`config.mk`:
```
export PLATFORM = asap7
export DESIGN_NAME = seq_divider_8bit_flat
export DESIGN_NICKNAME = d
export VERILOG_FILES = /design/src/rtl/seq_divider_8bit_if.sv /design/src/rtl/seq_divider_8bit.sv /design/src/flat_wrapper.sv
export SDC_FILE = /design/constraint.sdc
export NUM_CORES = 1
export LEC_CHECK = 0
export BUFFER_PORTS_ARGS = -buffer_cell BUFx2_ASAP7_75t_R
export CAP_MARGIN = 20
export CORE_MARGIN = 1
export CORE_UTILIZATION = 45
export CORNER = TC
export DETAILED_ROUTE_END_ITERATION = 7
export MAX_ROUTING_LAYER = M5
export PLACE_DENSITY = 0.66
export SLEW_MARGIN = 20
export SYNTH_ARGS = -nofsm -noshare
export SYNTH_HDL_FRONTEND = slang
export SYNTH_SLANG_ARGS = --single-unit
```
`constraint.sdc`:
```
# times in ps, capacitances in fF
create_clock -name clk -period 924 [get_ports clk]
set_clock_uncertainty 10 [all_clocks]
set_input_delay 46.2 -clock clk [delete_from_list [all_inputs] [get_ports clk]]
set_output_delay 46.2 -clock clk [all_outputs]
set_load 10 [all_outputs]
```
`src/rtl/seq_divider_8bit_if.sv`:
```
// Start/busy/done handshake bundle between the sequencer (master) and the divider (slave).
interface seq_divider_8bit_if #(
    parameter int unsigned WIDTH = 8
);
    logic             start;
    logic [WIDTH-1:0] dividend;
    logic [WIDTH-1:0] divisor;
    logic             busy;
    logic             done;
    logic [WIDTH-1:0] quotient;
    logic [WIDTH-1:0] remainder;
    logic             div_by_zero;

    modport master (
        output start, dividend, divisor,
        input  busy, done, quotient, remainder, div_by_zero
    );

    modport slave (
        input  start, dividend, divisor,
        output busy, done, quotient, remainder, div_by_zero
    );
endinterface

```
`src/rtl/seq_divider_8bit.sv`:
```
// Multi-cycle unsigned restoring divider: one trial subtraction per clock, WIDTH iterations.
module seq_divider_8bit #(
    parameter int unsigned WIDTH = 8
) (
    input  logic               clk,
    input  logic               rst,
    seq_divider_8bit_if.slave  bus
);
    localparam int unsigned CNT_W = $clog2(WIDTH + 1);
    localparam int unsigned PW    = WIDTH + 1;

    typedef enum logic [1:0] {S_IDLE, S_RUN, S_FIN} state_t;

    state_t           r_state, w_state_nxt;
    logic [WIDTH-1:0] r_p, w_p_nxt;
    logic [WIDTH-1:0] r_q, w_q_nxt;
    logic [WIDTH-1:0] r_divisor, w_divisor_nxt;
    logic [CNT_W-1:0] r_cnt, w_cnt_nxt;
    logic             r_busy, w_busy_nxt;
    logic             r_done, w_done_nxt;
    logic [WIDTH-1:0] r_quot, w_quot_nxt;
    logic [WIDTH-1:0] r_rem, w_rem_nxt;
    logic             r_dz, w_dz_nxt;
    logic             w_accept;
    logic [PW-1:0]    w_p_shift;
    logic [PW-1:0]    w_trial;

    always_ff @(posedge clk) begin
        if (rst) begin
            r_state   <= S_IDLE;
            r_p       <= '0;
            r_q       <= '0;
            r_divisor <= '0;
            r_cnt     <= '0;
            r_busy    <= 1'b0;
            r_done    <= 1'b0;
            r_quot    <= '0;
            r_rem     <= '0;
            r_dz      <= 1'b0;
        end else begin
            r_state   <= w_state_nxt;
            r_p       <= w_p_nxt;
            r_q       <= w_q_nxt;
            r_divisor <= w_divisor_nxt;
            r_cnt     <= w_cnt_nxt;
            r_busy    <= w_busy_nxt;
            r_done    <= w_done_nxt;
            r_quot    <= w_quot_nxt;
            r_rem     <= w_rem_nxt;
            r_dz      <= w_dz_nxt;
        end
    end

    // Partial remainder never reaches the divisor, so WIDTH bits hold it; the trial needs one more for the borrow.
    always_comb begin
        w_state_nxt   = r_state;
        w_p_nxt       = r_p;
        w_q_nxt       = r_q;
        w_divisor_nxt = r_divisor;
        w_cnt_nxt     = r_cnt;
        w_busy_nxt    = r_busy;
        w_done_nxt    = 1'b0;
        w_quot_nxt    = r_quot;
        w_rem_nxt     = r_rem;
        w_dz_nxt      = r_dz;
        w_accept      = 1'b0;
        w_p_shift     = {r_p, r_q[WIDTH-1]};
        w_trial       = w_p_shift - {1'b0, r_divisor};

        case (r_state)
            S_IDLE: begin
                w_accept = bus.start;
            end
            S_RUN: begin
                if (r_divisor == '0) begin
                    w_state_nxt = S_FIN;
                    w_quot_nxt  = '1;
                    w_rem_nxt   = r_q;
                    w_dz_nxt    = 1'b1;
                    w_busy_nxt  = 1'b0;
                    w_done_nxt  = 1'b1;
                end else begin
                    w_q_nxt   = {r_q[WIDTH-2:0], ~w_trial[WIDTH]};
                    w_p_nxt   = w_trial[WIDTH] ? w_p_shift[WIDTH-1:0] : w_trial[WIDTH-1:0];
                    w_cnt_nxt = r_cnt + CNT_W'(1);
                    if (r_cnt == CNT_W'(WIDTH - 1)) begin
                        w_state_nxt = S_FIN;
                        w_quot_nxt  = w_q_nxt;
                        w_rem_nxt   = w_p_nxt;
                        w_busy_nxt  = 1'b0;
                        w_done_nxt  = 1'b1;
                    end
                end
            end
            S_FIN: begin
                w_state_nxt = S_IDLE;
                w_accept    = bus.start;
            end
            default: begin
                w_state_nxt = S_IDLE;
            end
        endcase

        // Acceptance from IDLE or FIN (back-to-back) loads operands and starts iterating.
        if (w_accept) begin
            w_state_nxt   = S_RUN;
            w_p_nxt       = '0;
            w_q_nxt       = bus.dividend;
            w_divisor_nxt = bus.divisor;
            w_cnt_nxt     = '0;
            w_dz_nxt      = 1'b0;
            w_busy_nxt    = 1'b1;
        end
    end

    assign bus.busy        = r_busy;
    assign bus.done        = r_done;
    assign bus.quotient    = r_quot;
    assign bus.remainder   = r_rem;
    assign bus.div_by_zero = r_dz;
endmodule

```
`src/flat_wrapper.sv`:
```
// flat-port wrapper written by rule: the top's interface ports become plain ports
module seq_divider_8bit_flat 
#(
    parameter int unsigned WIDTH = 8
)
  (clk, rst, bus_start, bus_dividend, bus_divisor, bus_busy, bus_done, bus_quotient, bus_remainder, bus_div_by_zero);
  seq_divider_8bit_if #(.WIDTH(WIDTH)) bus_i ();
  input  logic clk;
  input  logic rst;
  input wire logic [$bits(bus_i.start)-1:0] bus_start;
  input wire logic [$bits(bus_i.dividend)-1:0] bus_dividend;
  input wire logic [$bits(bus_i.divisor)-1:0] bus_divisor;
  output wire logic [$bits(bus_i.busy)-1:0] bus_busy;
  output wire logic [$bits(bus_i.done)-1:0] bus_done;
  output wire logic [$bits(bus_i.quotient)-1:0] bus_quotient;
  output wire logic [$bits(bus_i.remainder)-1:0] bus_remainder;
  output wire logic [$bits(bus_i.div_by_zero)-1:0] bus_div_by_zero;
  assign bus_i.start = bus_start;
  assign bus_i.dividend = bus_dividend;
  assign bus_i.divisor = bus_divisor;
  assign bus_busy = bus_i.busy;
  assign bus_done = bus_i.done;
  assign bus_quotient = bus_i.quotient;
  assign bus_remainder = bus_i.remainder;
  assign bus_div_by_zero = bus_i.div_by_zero;
  seq_divider_8bit #(.WIDTH(WIDTH)) u_core (.clk(clk), .rst(rst), .bus(bus_i));
endmodule
```
======== Word-level counts from Yosys, hierarchy flattened ========
Cells that the tools add are included.
storage, ports and cells
  register bits ........................... 49
  input bits .............................. 19
  output and inout bits ................... 19
  word-level logic and storage cells ...... 58
operators by class
  $add $sub $neg .......................... 2
  equality and inequality tests ........... 7
  muxes and demuxes ....................... 19
  bitwise operators ....................... 4
  reductions and logical operators ........ 15
operator list
  cell                                                                    count
  8-bit two-way mux                                                       8
  2-bit AND reduction                                                     7
  9-bit by 8-bit subtractor with 9-bit output                             1
  8-bit logical NOT                                                       1
  1-bit two-way mux                                                       8
  2-bit OR reduction                                                      3
  4-bit by 1-bit adder with 4-bit output (second input constant)          1
  4-bit by 3-bit equality test with 1-bit output (second input constant)  1
  2-bit two-way mux                                                       2
  2-bit by 1-bit != test with 1-bit output (second input constant)        2
  4-bit by 1-bit != test with 1-bit output (second input constant)        1
  1-bit inverter                                                          4
  2-bit case mux with 2 select lines                                      1
  2-bit nonzero test                                                      2
  3-bit by 1-bit != test with 1-bit output (second input constant)        1
  3-bit nonzero test                                                      1
  2-bit by 1-bit equality test with 1-bit output (second input constant)  1
  2-bit equality test (second input constant)                             1
  2-bit logical NOT                                                       1

======== Longest topological paths before layout ========
Gate-level depths: netlist of the first run.
  depth after elaboration ................. 5
  gate-level depth with buffers ........... 12
  gate-level depth less buffers ........... 10

======== Least setup slack after synthesis of the first run ========
No wires, ideal clock.
  path type ............................... reg-to-reg
  start point ............................. register u_core.r_divisor[0]
  end point ............................... register u_core.r_rem[7], in the netlist u_core.bus.remainder[7]
  setup time .............................. 19.8 ps
  arrival ................................. 356.1 ps
  data required time ...................... 894.2 ps
  path slack .............................. 538.2 ps
  stages on the path, launching flop included .. 13
  buffers on the path ..................... 2
  clock period less this slack ............ 385.8 ps
  path through ............................ DFFHQNx1 -> INVx1 -> AND2x2 -> FAx1 -> INVx1 -> MAJx2 -> AO211x2 -> AO221x1 -> BUFx3 -> NAND3x2 -> BUFx6f -> AND3x1 -> OA31x2
on the way
  longest elaborated chain between the ends .. 4
  elaborated cells on any way between the ends .. 7
  those cells by class .................... 1 x add/sub; 3 x mux; 3 x reduce/logical
RTL lines
  what                                         RTL line                text
  start: declaration                           seq_divider_8bit.sv:17  logic [WIDTH-1:0] r_divisor, w_divisor_nxt;
  start signal: assignment                     seq_divider_8bit.sv:44  r_divisor <= w_divisor_nxt;
  9-bit by 8-bit subtractor with 9-bit output  seq_divider_8bit.sv:68  w_trial = w_p_shift - {1'b0, r_divisor};
  8-bit two-way mux                            seq_divider_8bit.sv:84  w_p_nxt = w_trial[WIDTH] ? w_p_shift[WIDTH-1:0] : w_trial[WIDTH-1:0];
  8-bit two-way mux                            seq_divider_8bit.sv:86  if (r_cnt == CNT_W'(WIDTH - 1)) begin
  8-bit two-way mux                            seq_divider_8bit.sv:75  if (r_divisor == '0) begin
  end signal: assignment                       seq_divider_8bit.sv:49  r_rem <= w_rem_nxt;
  end: declaration                             seq_divider_8bit.sv:22  logic [WIDTH-1:0] r_rem, w_rem_nxt;
Several ways; a longest one is shown, not always the timed one. The select of a mux whose other input is x is not followed.
A chain may end at the register's enable or synchronous reset.

======== Worst setup path after layout of the first run ========
  start point ............................. register u_core.r_divisor[0]
  end point ............................... register u_core.r_p[5]
on the way
  longest elaborated chain between the ends .. 3
  elaborated cells on any way between the ends .. 5
  those cells by class .................... 1 x add/sub; 1 x mux; 1 x bitwise; 2 x reduce/logical
RTL lines
  what                                                                                 RTL line                text
  branches (longest 3 deep; another with 9-bit by 8-bit subtractor with 9-bit output)  -
  end signal: assignment                                                               seq_divider_8bit.sv:42  r_p <= w_p_nxt;
  end: declaration                                                                     seq_divider_8bit.sv:15  logic [WIDTH-1:0] r_p, w_p_nxt;
Several ways; the timed one is not identified.

==> results of run 1 <==
-- worst max-delay path by stage --
stage                     slack [ps]                      end  depth (start not counted)                 from
after detailed placement         509  u_core.bus.remainder[7]                         10  u_core.r_divisor[0]
after global routing             491  u_core.bus.remainder[7]                         10  u_core.r_divisor[0]
final                            504            u_core.r_p[5]                         10  u_core.r_divisor[0]
after global placement           518  u_core.bus.remainder[7]                         10  u_core.r_divisor[0]
after CTS                        506  u_core.bus.remainder[7]                         10  u_core.r_divisor[0]
after floorplan                  538  u_core.bus.remainder[7]                         12  u_core.r_divisor[0]
-- cells in the final DEF (no fill, tap or decap), types with 11 or more instances in the layout --
cell	count
INVx1	58
OA211x2	19
AO21x1	22
AND3x1	20
OA21x2	15
NAND2x1	17
AO221x1	17
OR2x2	11
DFFHQNx1	49
BUFx2	43
AND2x2	19
-- final cells by class --
class,count,area (µm²)
well taps,72,2.10
repair buffers,38,2.77
flip-flops and latches,49,14.3
multi-input cells,216,24.9
clock inverters,1,0.117
clock buffers,7,1.01
inverters,61,2.73
fillers,505,47.1
-- logic make-up (layout without fill, tap and decap cells) --
group / after synthesis / count (layout)
simple gates: 93 / 93
fa+ha+maj: 5 / 5
xor+xnor: 11 / 11
flops: 49 / 49
buf+inv: 80 / 107
compound gates: 107 / 107
-- sequential cells by signal, summed over array words and instances (netlist names) --
signal,flops
u_core.r_q,8
u_core.r_p,8
u_core.bus.div_by_zero,1
u_core.bus.quotient,8
u_core.r_state,2
u_core.r_divisor,8
u_core.bus.remainder,8
u_core.r_cnt,4
u_core.bus.done,1
u_core.bus.busy,1
-- routing by layer --
| metal | up-vias | part of all wire | GRT usage | routed length (µm) |
|---|---|---|---|---|
| M1 | 1247 | - | - | - |
| M2 | 1714 | 0.43 | 0.198 | 378 |
| M3 | 192 | 0.46 | 0.150 | 408 |
| M4 | 29 | 0.081 | 0.0166 | 72 |
| M5 | 0 | 0.030 | 0.0187 | 27 |
| M6 | 0 | 0 | - | 0 |
| M7 | - | 0 | - | 0 |
-- worst max-delay path, cell delays in order (launching register included) --
cell and delay (ps):
DFFHQNx1 68, INVx1 17, AND2x2 24, FAx1 29
INVx1 17, MAJx2 35, AO211x2 32, AO221x1 58
NAND3x2 47, AND5x2 46, AO221x2 22
-- metrics by stage --
step	util	total power [mW]	setup slack, ps
3_3_place_gp	0.492	0.133	518
6_report	0.504	0.175	504
3_5_place_dp	0.492	0.133	509
5_1_grt	0.504	0.179	491
4_1_cts	0.504	0.175	506
2_1_floorplan	-	0.128	538
-- power by group --
group | leakage [nW] | total, mW | switching [mW] | internal (mW)
registers | 10.9 | 0.0727 | 0.00460 | 0.0681
clock network | 1.52 | 0.0443 | 0.0227 | 0.0216
logic | 29.1 | 0.0580 | 0.0325 | 0.0255
total | 41.5 | 0.175 | 0.0598 | 0.115
-- timing repair --
item	CTS	global route
gates resized for setup	0	0
hold buffers	1	0
setup endpoints to repair	0	0
hold endpoints to repair	1	0
==> results_dict.tcl, run 1 <==
set metrics [dict create \
    fin_setup_tns_ps 0 \
    initial_core_util 0.460 \
    drive_above_1_share 0.374 \
    reg2reg_from "u_core.r_divisor[0]" \
    drtPass1Iterations 4 \
    io_buffers 37 \
    htree_levels 2 \
    whs_ps 4.66 \
    crit_type "flop to flop" \
    clock_tree.root_cell "BUFx2" \
    track_usage 0.103 \
    io_pins 38 \
    path_max_fanout 11 \
    routed_wl_um 887 \
    hold_viol 0 \
    antenna_cells 0 \
    post-cts-setup-buffer-count 0 \
    avgRoutedWirePerCell_um 2.00 \
    ys_warn_count 1 \
    fin_cells 444 \
    power.density_mw_per_mm2 3650 \
    fin_area_um2 47.9 \
    r2r_end "u_core.r_p[5]" \
    vias 3182 \
    grt_pass1_vias 2920 \
    maxCapViolations 0 \
    synth_comb_area_leader "compound AO/OA/AOI/OAI gates" \
    drc 0 \
    place_area_um2 46.7 \
    grt_pass1_wl_um 1410 \
    synthFlopType "DFFHQNx1" \
    synth_area_leaders "DFFHQNx1, INVx1, AO221x1, OA211x2, AO21x1" \
    fmax_ghz 2.38 \
    yosys.area.top_type "DFFHQNx1" \
    clock_latency_ps 60 \
    maxSlewHeadroom 0.550 \
    yosys.cell_count.top_type "INVx1" \
    die_w_um 11.9 \
    peakVddDrop_uv 1050 \
    cts_buffers 5 \
    dpl.cell_count 435 \
    die_h_um 11.9 \
    cts.sinks 49 \
    hold_start "bus_dividend[5]" \
    core_area_um2 95.0 \
    drtAntennaViolNets 0 \
    netlist.area_leader.share 0.327 \
    layout_worst_path_cycle_share 0.454 \
    worstHoldPathCells 3 \
    vias_per_cell 7.17 \
    cts_tree "built" \
    synth-xor-area-share 0.0411 \
    tightest_slew_ps 144 \
    post_synth_fa_ha_maj_area_fraction 0.0167 \
    fin_nets 391 \
    ys_top_cells_by_count "INVx1, DFFHQNx1, AO21x1" \
    period_needed_ps 420 \
    min_to "u_core.r_q[5]" \
    clkSlewWorstSetupHoldPaths_ps 48 \
    rsz0062_at_grt "no" \
    p_leak_nw 41.5 \
    critPathRequiredTime_ps 963 \
    worstSetupEndpointType "flop" \
    syn-num-nets 365 \
    place_hpwl_um 662 \
    drtIter0Drc 85 \
    syn_avg_cell_area_um2 0.127 \
    grt_max_degree 24 \
    slew_viol_final 0 \
    synth-simple-area-share 0.202 \
    area_growth_pct 9.75 \
    seq_area_frac_synth 0.327 \
    ys_types 40 \
    netlist_area_um2 43.7 \
    ys_ff_latch 49 \
    arrival_ps 458 \
    worst-r2r-cell-count 10 \
    worst-r2r-setup-slack_ps 504 \
    grt-ovfl-total 0 \
    cp-start-kind "flop" \
    core.rowCount 36 \
    setup_violations 0 \
    synth_compound_area_frac 0.311 \
    die_area_um2 140 \
    async_flop_share 0 \
    ctsLongestPathBuffers 2 \
    min_path_type "input pin to flop" \
    outcome "completed" \
    place_congestion 0.596 \
    synthCells 345 \
]
(Power assumes the default switching activity.)
==> run 2: changes to the inputs <==
==> constraint.sdc (replaced) <==
# times in ps, capacitances in fF
create_clock -name clk -period 400 [get_ports clk]
set_clock_uncertainty 10 [all_clocks]
set_input_delay 20 -clock clk [delete_from_list [all_inputs] [get_ports clk]]
set_output_delay 20 -clock clk [all_outputs]
set_load 10 [all_outputs]
==> run 2 against run 1 <==
  * Wire length increased by 2.7%
  * Design area grew 5.4%
  * First-iteration DRC count decreased by 11%
  * Largest power group unchanged
  * Highest routed layer unchanged
  * Clock-buffer cell count fell by 2
  * Setup slack worse by 490 ps
  * Total power rose by 120%
  * Largest cell class unchanged
  * Fmax grew 8.4%
  * Combinational power increased by 150%
  * Sequential share of layout area fell by 1.5 points
  * Global-route usage increased by 0.23 points
==> results_dict.tcl, run 2 (same netlist as run 1, synthesis figures left out) <==
set metrics [dict create \
    outcome "completed" \
    clock_latency_ps 62 \
    htree_levels 2 \
    drive_above_1_share 0.434 \
    ctsLongestPathBuffers 2 \
    min_path_type "input pin to flop" \
    fillers 524 \
    clkSlewWorstSetupHoldPaths_ps 53 \
    rsz0062_at_grt "yes" \
    place_hpwl_um 691 \
    grt-ovfl-total 0 \
    initial_core_util 0.460 \
    setup_violations 0 \
    path_max_fanout 11 \
    avgRoutedWirePerCell_um 1.88 \
    setup_slack_ps 12.8 \
    worst-r2r-cell-count 10 \
    layout_worst_path_cycle_share 0.968 \
    fmax_ghz 2.58 \
    die_area_um2 140 \
    most-common-layout-cells "BUFx2, INVx1, DFFHQNx1" \
    core_area_um2 95.0 \
    slew_viol_final 0 \
    drtIter0Drc 76 \
    fin_nets 431 \
    hold_viol 0 \
    grt_pass1_wl_um 1450 \
    cp-start-kind "flop" \
    track_usage 0.105 \
    cts.sinks 49 \
    worstSetupEndpointType "flop" \
    peakVddDrop_uv 1960 \
    power_uw 379 \
    area_growth_pct 15.7 \
    maxSlewHeadroom 0.652 \
    routed_wl_um 911 \
    dpl.cell_count 447 \
    critPathRequiredTime_ps 438 \
    vias 3364 \
    maxCapViolations 0 \
    drtAntennaViolNets 0 \
    grt_pass1_vias 3133 \
    drtPass1Iterations 3 \
    arrival_ps 425 \
    clock_tree.root_cell "BUFx2" \
    cts_buffers 5 \
    fin_cells 484 \
    die_w_um 11.9 \
    crit_type "flop to flop" \
    io_buffers 37 \
    power.density_mw_per_mm2 7500 \
    worstHoldPathCells 4 \
    p_leak_nw 44.4 \
    post-cts-setup-buffer-count 0 \
    whs_ps 5.75 \
    antenna_cells 0 \
    cts_tree "built" \
    die_h_um 11.9 \
    drc 0 \
    final_common_cell "BUFx2" \
    post-place-ws_ps 17.1 \
    vias_per_cell 6.95 \
    grt_max_degree 23 \
    core.rowCount 36 \
    place_congestion 0.622 \
    tightest_slew_ps 111 \
    io_pins 38 \
    period_needed_ps 387 \
]
-- run 2: cell types whose count changed in the layout (fill, tap and decap cells not counted) --
| cell | before | now |
|---|---|---|
| BUFx3 | 0 | 12 |
| INVx3 | 1 | 3 |
| BUFx2 | 43 | 71 |
| BUFx10 | 1 | 0 |
| BUFx24 | 1 | 0 |
-- run 2: stage by stage --
stage                     utilization  instance area [µm²]  setup TNS (ps)
after floorplan                     -                 43.7               0
after global placement          0.503                 47.8               0
after detailed placement        0.503                 47.8               0
after CTS                       0.532                 50.5               0
after global routing            0.532                 50.5          -0.617
final                           0.532                 50.5               0
-- run 2: routing by layer --
metal  wire length (µm)  global-route usage
M5                   29              0.0190
M7                    0                   -
M3                  419               0.156
M6                    0                   -
M2                  388               0.199
M4                   72              0.0177
-- run 2: what timing repair did --
| item | in CTS | in global routing |
|---|---|---|
| gates resized for setup | 0 | 0 |
| hold endpoints to repair | 20 | 0 |
| hold buffers | 29 | 0 |
| setup endpoints to repair | 0 | 2 |
-- run 2: path summary, 6_finish.rpt --
| kind | start | to | slack [ps] |
|---|---|---|---|
| max | u_core.r_divisor[0] | u_core.bus.remainder[7] | 13 |
| min | bus_start | u_core.r_p[2] | 6 |
| max reg2reg | u_core.r_divisor[0] | u_core.bus.remainder[7] | 13 |
| min reg2reg | u_core.bus.remainder[2] | u_core.bus.remainder[2] | 52 |
-- run 2: critical path, cell delays in order, from the launching register on --
cell and delay [ps]:
DFFHQNx1 64, INVx1 15, AND2x2 24, FAx1 28, INVx1 17, MAJx2 35, AO211x2 32, AO221x1 43
NAND3x2 38, AND3x1 38, OA31x2 30
-- run 2: layout make-up --
class,instances,area [µm²],share of cell area
inverter,61,2.73,0.0540
tap,72,2.10,0.0416
multi-input combinational,216,24.9,0.493
clock inverter,3,0.262,0.00519
timing repair buffer,78,5.86,0.116
sequential,49,14.3,0.283
clock buffer,5,0.365,0.00722
-- run 2: power breakdown --
group / switching, mW / leakage, nW / internal [mW]
clock network: 0.0510 / 0.648 / 0.0169
registers: 0.00952 / 10.9 / 0.157
logic: 0.0781 / 32.9 / 0.0660
==> run 3: changes to the inputs <==
--- a/config.mk
+++ b/config.mk
@@ -8,11 +8,11 @@
 export BUFFER_PORTS_ARGS = -buffer_cell BUFx2_ASAP7_75t_R
 export CAP_MARGIN = 20
 export CORE_MARGIN = 1
-export CORE_UTILIZATION = 45
+export CORE_UTILIZATION = 35
 export CORNER = TC
 export DETAILED_ROUTE_END_ITERATION = 7
 export MAX_ROUTING_LAYER = M5
-export PLACE_DENSITY = 0.66
+export SKIP_LAST_GASP = 1
 export SLEW_MARGIN = 20
 export SYNTH_ARGS = -nofsm -noshare
 export SYNTH_HDL_FRONTEND = slang
==> run 3 against run 2 <==
  * Worst hold slack worse by 3.2 ps
  * Clock-buffer cell count up 1
  * Wire length increased by 3.1%
  * Die area up 24%
  * Largest power group unchanged
  * First-iteration DRC count is 25% lower
  * Setup slack improved by 0.98 ps
  * Sequential share of layout area up 0.34 points
  * Largest cell class unchanged
  * Core utilization down 13 points
  * Critical endpoint unchanged
  * Critical path type unchanged
==> results_dict.tcl, run 3 (same netlist as run 1, synthesis figures left out) <==
set metrics [dict create \
    track_usage 0.0860 \
    swShare 0.355 \
    tightest_slew_ps 113 \
    peakVddDrop_uv 3830 \
    p_switching_uw 138 \
    ctsLongestPathBuffers 2 \
    htree_levels 2 \
    crit_chain "INVx1 > AND2x2 > FAx1 > INVx1 > MAJx2 > AO211x2 > AO221x1 > NAND3x2 > AND3x1 > OA31x2" \
    grt_pass1_wl_um 1490 \
    reg2reg_from "u_core.r_divisor[0]" \
    whs_ps 2.56 \
    die_h_um 13.2 \
    period_needed_ps 386 \
    worst-r2r-setup-slack_ps 14 \
    core_area_um2 123 \
    grt-ovfl-total 0 \
    routed_wl_um 939 \
    critPathBufInv 2 \
    critical_path.top_delay_family "compound AO/OA/AOI/OAI gates" \
    io_pins 38 \
    fmax_ghz 2.59 \
    p_int_uw 250 \
    vias 3260 \
    path_max_fanout 11 \
    drc 0 \
    crit_type "flop to flop" \
    avgRoutedWirePerCell_um 1.96 \
    antenna_cells 0 \
    fin_setup_tns_ps 0 \
    final_common_cell "INVx1" \
    setup_violations 0 \
    place_congestion 0.593 \
    cts_tree "built" \
    clock_tree.root_cell "BUFx4" \
    arrival_ps 424 \
    cp-start-kind "flop" \
    maxSlewHeadroom 0.646 \
    crit_path_frequent_cell "INVx1" \
    maxCapViolations 0 \
    power_uw 388 \
    seqPwrFrac 0.432 \
    post-cts-setup-buffer-count 0 \
    outcome "completed" \
    fin_nets 417 \
    grt_pass1_vias 3092 \
    area_growth_pct 14.3 \
    hold_viol 0 \
    die_w_um 13.2 \
    post-place-ws_ps 16.2 \
    cp_slowest_cell "DFFHQNx1" \
    place_hpwl_um 696 \
    most-common-layout-cells "INVx1, BUFx2, DFFHQNx1" \
    drtPass1Iterations 4 \
    drive_above_1_share 0.415 \
    critPathRequiredTime_ps 438 \
    clock_latency_ps 59 \
    io_buffers 37 \
    cp-startpoint "u_core.r_divisor[0]" \
    slew_viol_final 0 \
    hold_start "bus_dividend[7]" \
    clockPowerShare 0.201 \
    power.density_mw_per_mm2 7760 \
    cts_buffers 5 \
    rsz0062_at_grt "no" \
    drtIter0Drc 57 \
    drtAntennaViolNets 0 \
    vias_per_cell 6.79 \
    min_path_type "input pin to flop" \
    grt_max_degree 23 \
    worstSetupEndpointType "flop" \
    p_comb_frac 0.367 \
    core.rowCount 41 \
    worst_path_largest_cell_delay_ps 59 \
    layout_worst_path_cycle_share 0.965 \
    die_area_um2 173 \
    clkSlewWorstSetupHoldPaths_ps 29 \
    setup_slack_ps 13.8 \
    p_leak_nw 43.7 \
    cts.sinks 49 \
    initial_core_util 0.355 \
]
==> run 3: changes by cell type in the layout (fill, tap and decap cells not counted), sizes merged <==
cell	change
BUF	-13
INV	-1
==> run 3: through the flow <==
step | std cells | instance area [µm²] | util
after floorplan | 345 | 43.7 | -
after global placement | 457 | 48.1 | 0.390
after detailed placement | 457 | 48.1 | 0.390
after CTS | 477 | 49.7 | 0.404
after global routing | 480 | 49.9 | 0.405
final | 480 | 49.9 | 0.405
==> run 3: power by group through the flow <==
stage,Combinational (mW),Sequential (mW),Clock [mW]
6_report,0.142,0.167,0.0780
3_3_place_gp,0.139,0.174,0
3_5_place_dp,0.139,0.174,0
4_1_cts,0.142,0.167,0.0797
2_1_floorplan,0.125,0.171,0
5_1_grt,0.148,0.168,0.0838
==> run 3: routing by layer <==
layer / GRT usage / wire (µm) / vias up
M2: 0.152 / 383 / 1771
M7: - / 0 / -
M1: - / - / 1299
M6: - / 0 / 0
M3: 0.136 / 469 / 158
M5: 0.0177 / 25 / 0
M4: 0.0136 / 61 / 32
==> run 3: worst register-to-register path, stage delays in order, from the launching register on <==
cell	delay (ps)
DFFHQNx1	59
INVx1	15
AND2x2	24
FAx1	29
INVx1	17
MAJx2	35
AO211x2	32
AO221x1	44
NAND3x2	38
AND3x1	43
OA31x2	32
==> run 3: worst paths after layout <==
check	depth (start not counted)	to
worst min register to register	1	u_core.bus.remainder[2]
worst min-delay path	4	u_core.r_q[7]
worst max register to register	10	u_core.bus.remainder[7]
worst max-delay path	10	u_core.bus.remainder[7]
==> run 3: layout make-up <==
| cell class | count | area [µm²] |
|---|---|---|
| fill | 610 | 73.2 |
| multi-input combinational | 216 | 24.9 |
| sequential | 49 | 14.3 |
| timing repair buffer | 64 | 4.84 |
| inverter | 61 | 2.73 |
| tap | 82 | 2.39 |
| clock buffer | 6 | 0.583 |
| clock inverter | 2 | 0.175 |
==> run 3: timing repair <==
| action | 4_1_cts | 5_1_grt |
|---|---|---|
| endpoints found under the hold margin | 13 | 3 |
| hold buffers | 12 | 3 |
| gates resized for setup | 0 | 0 |
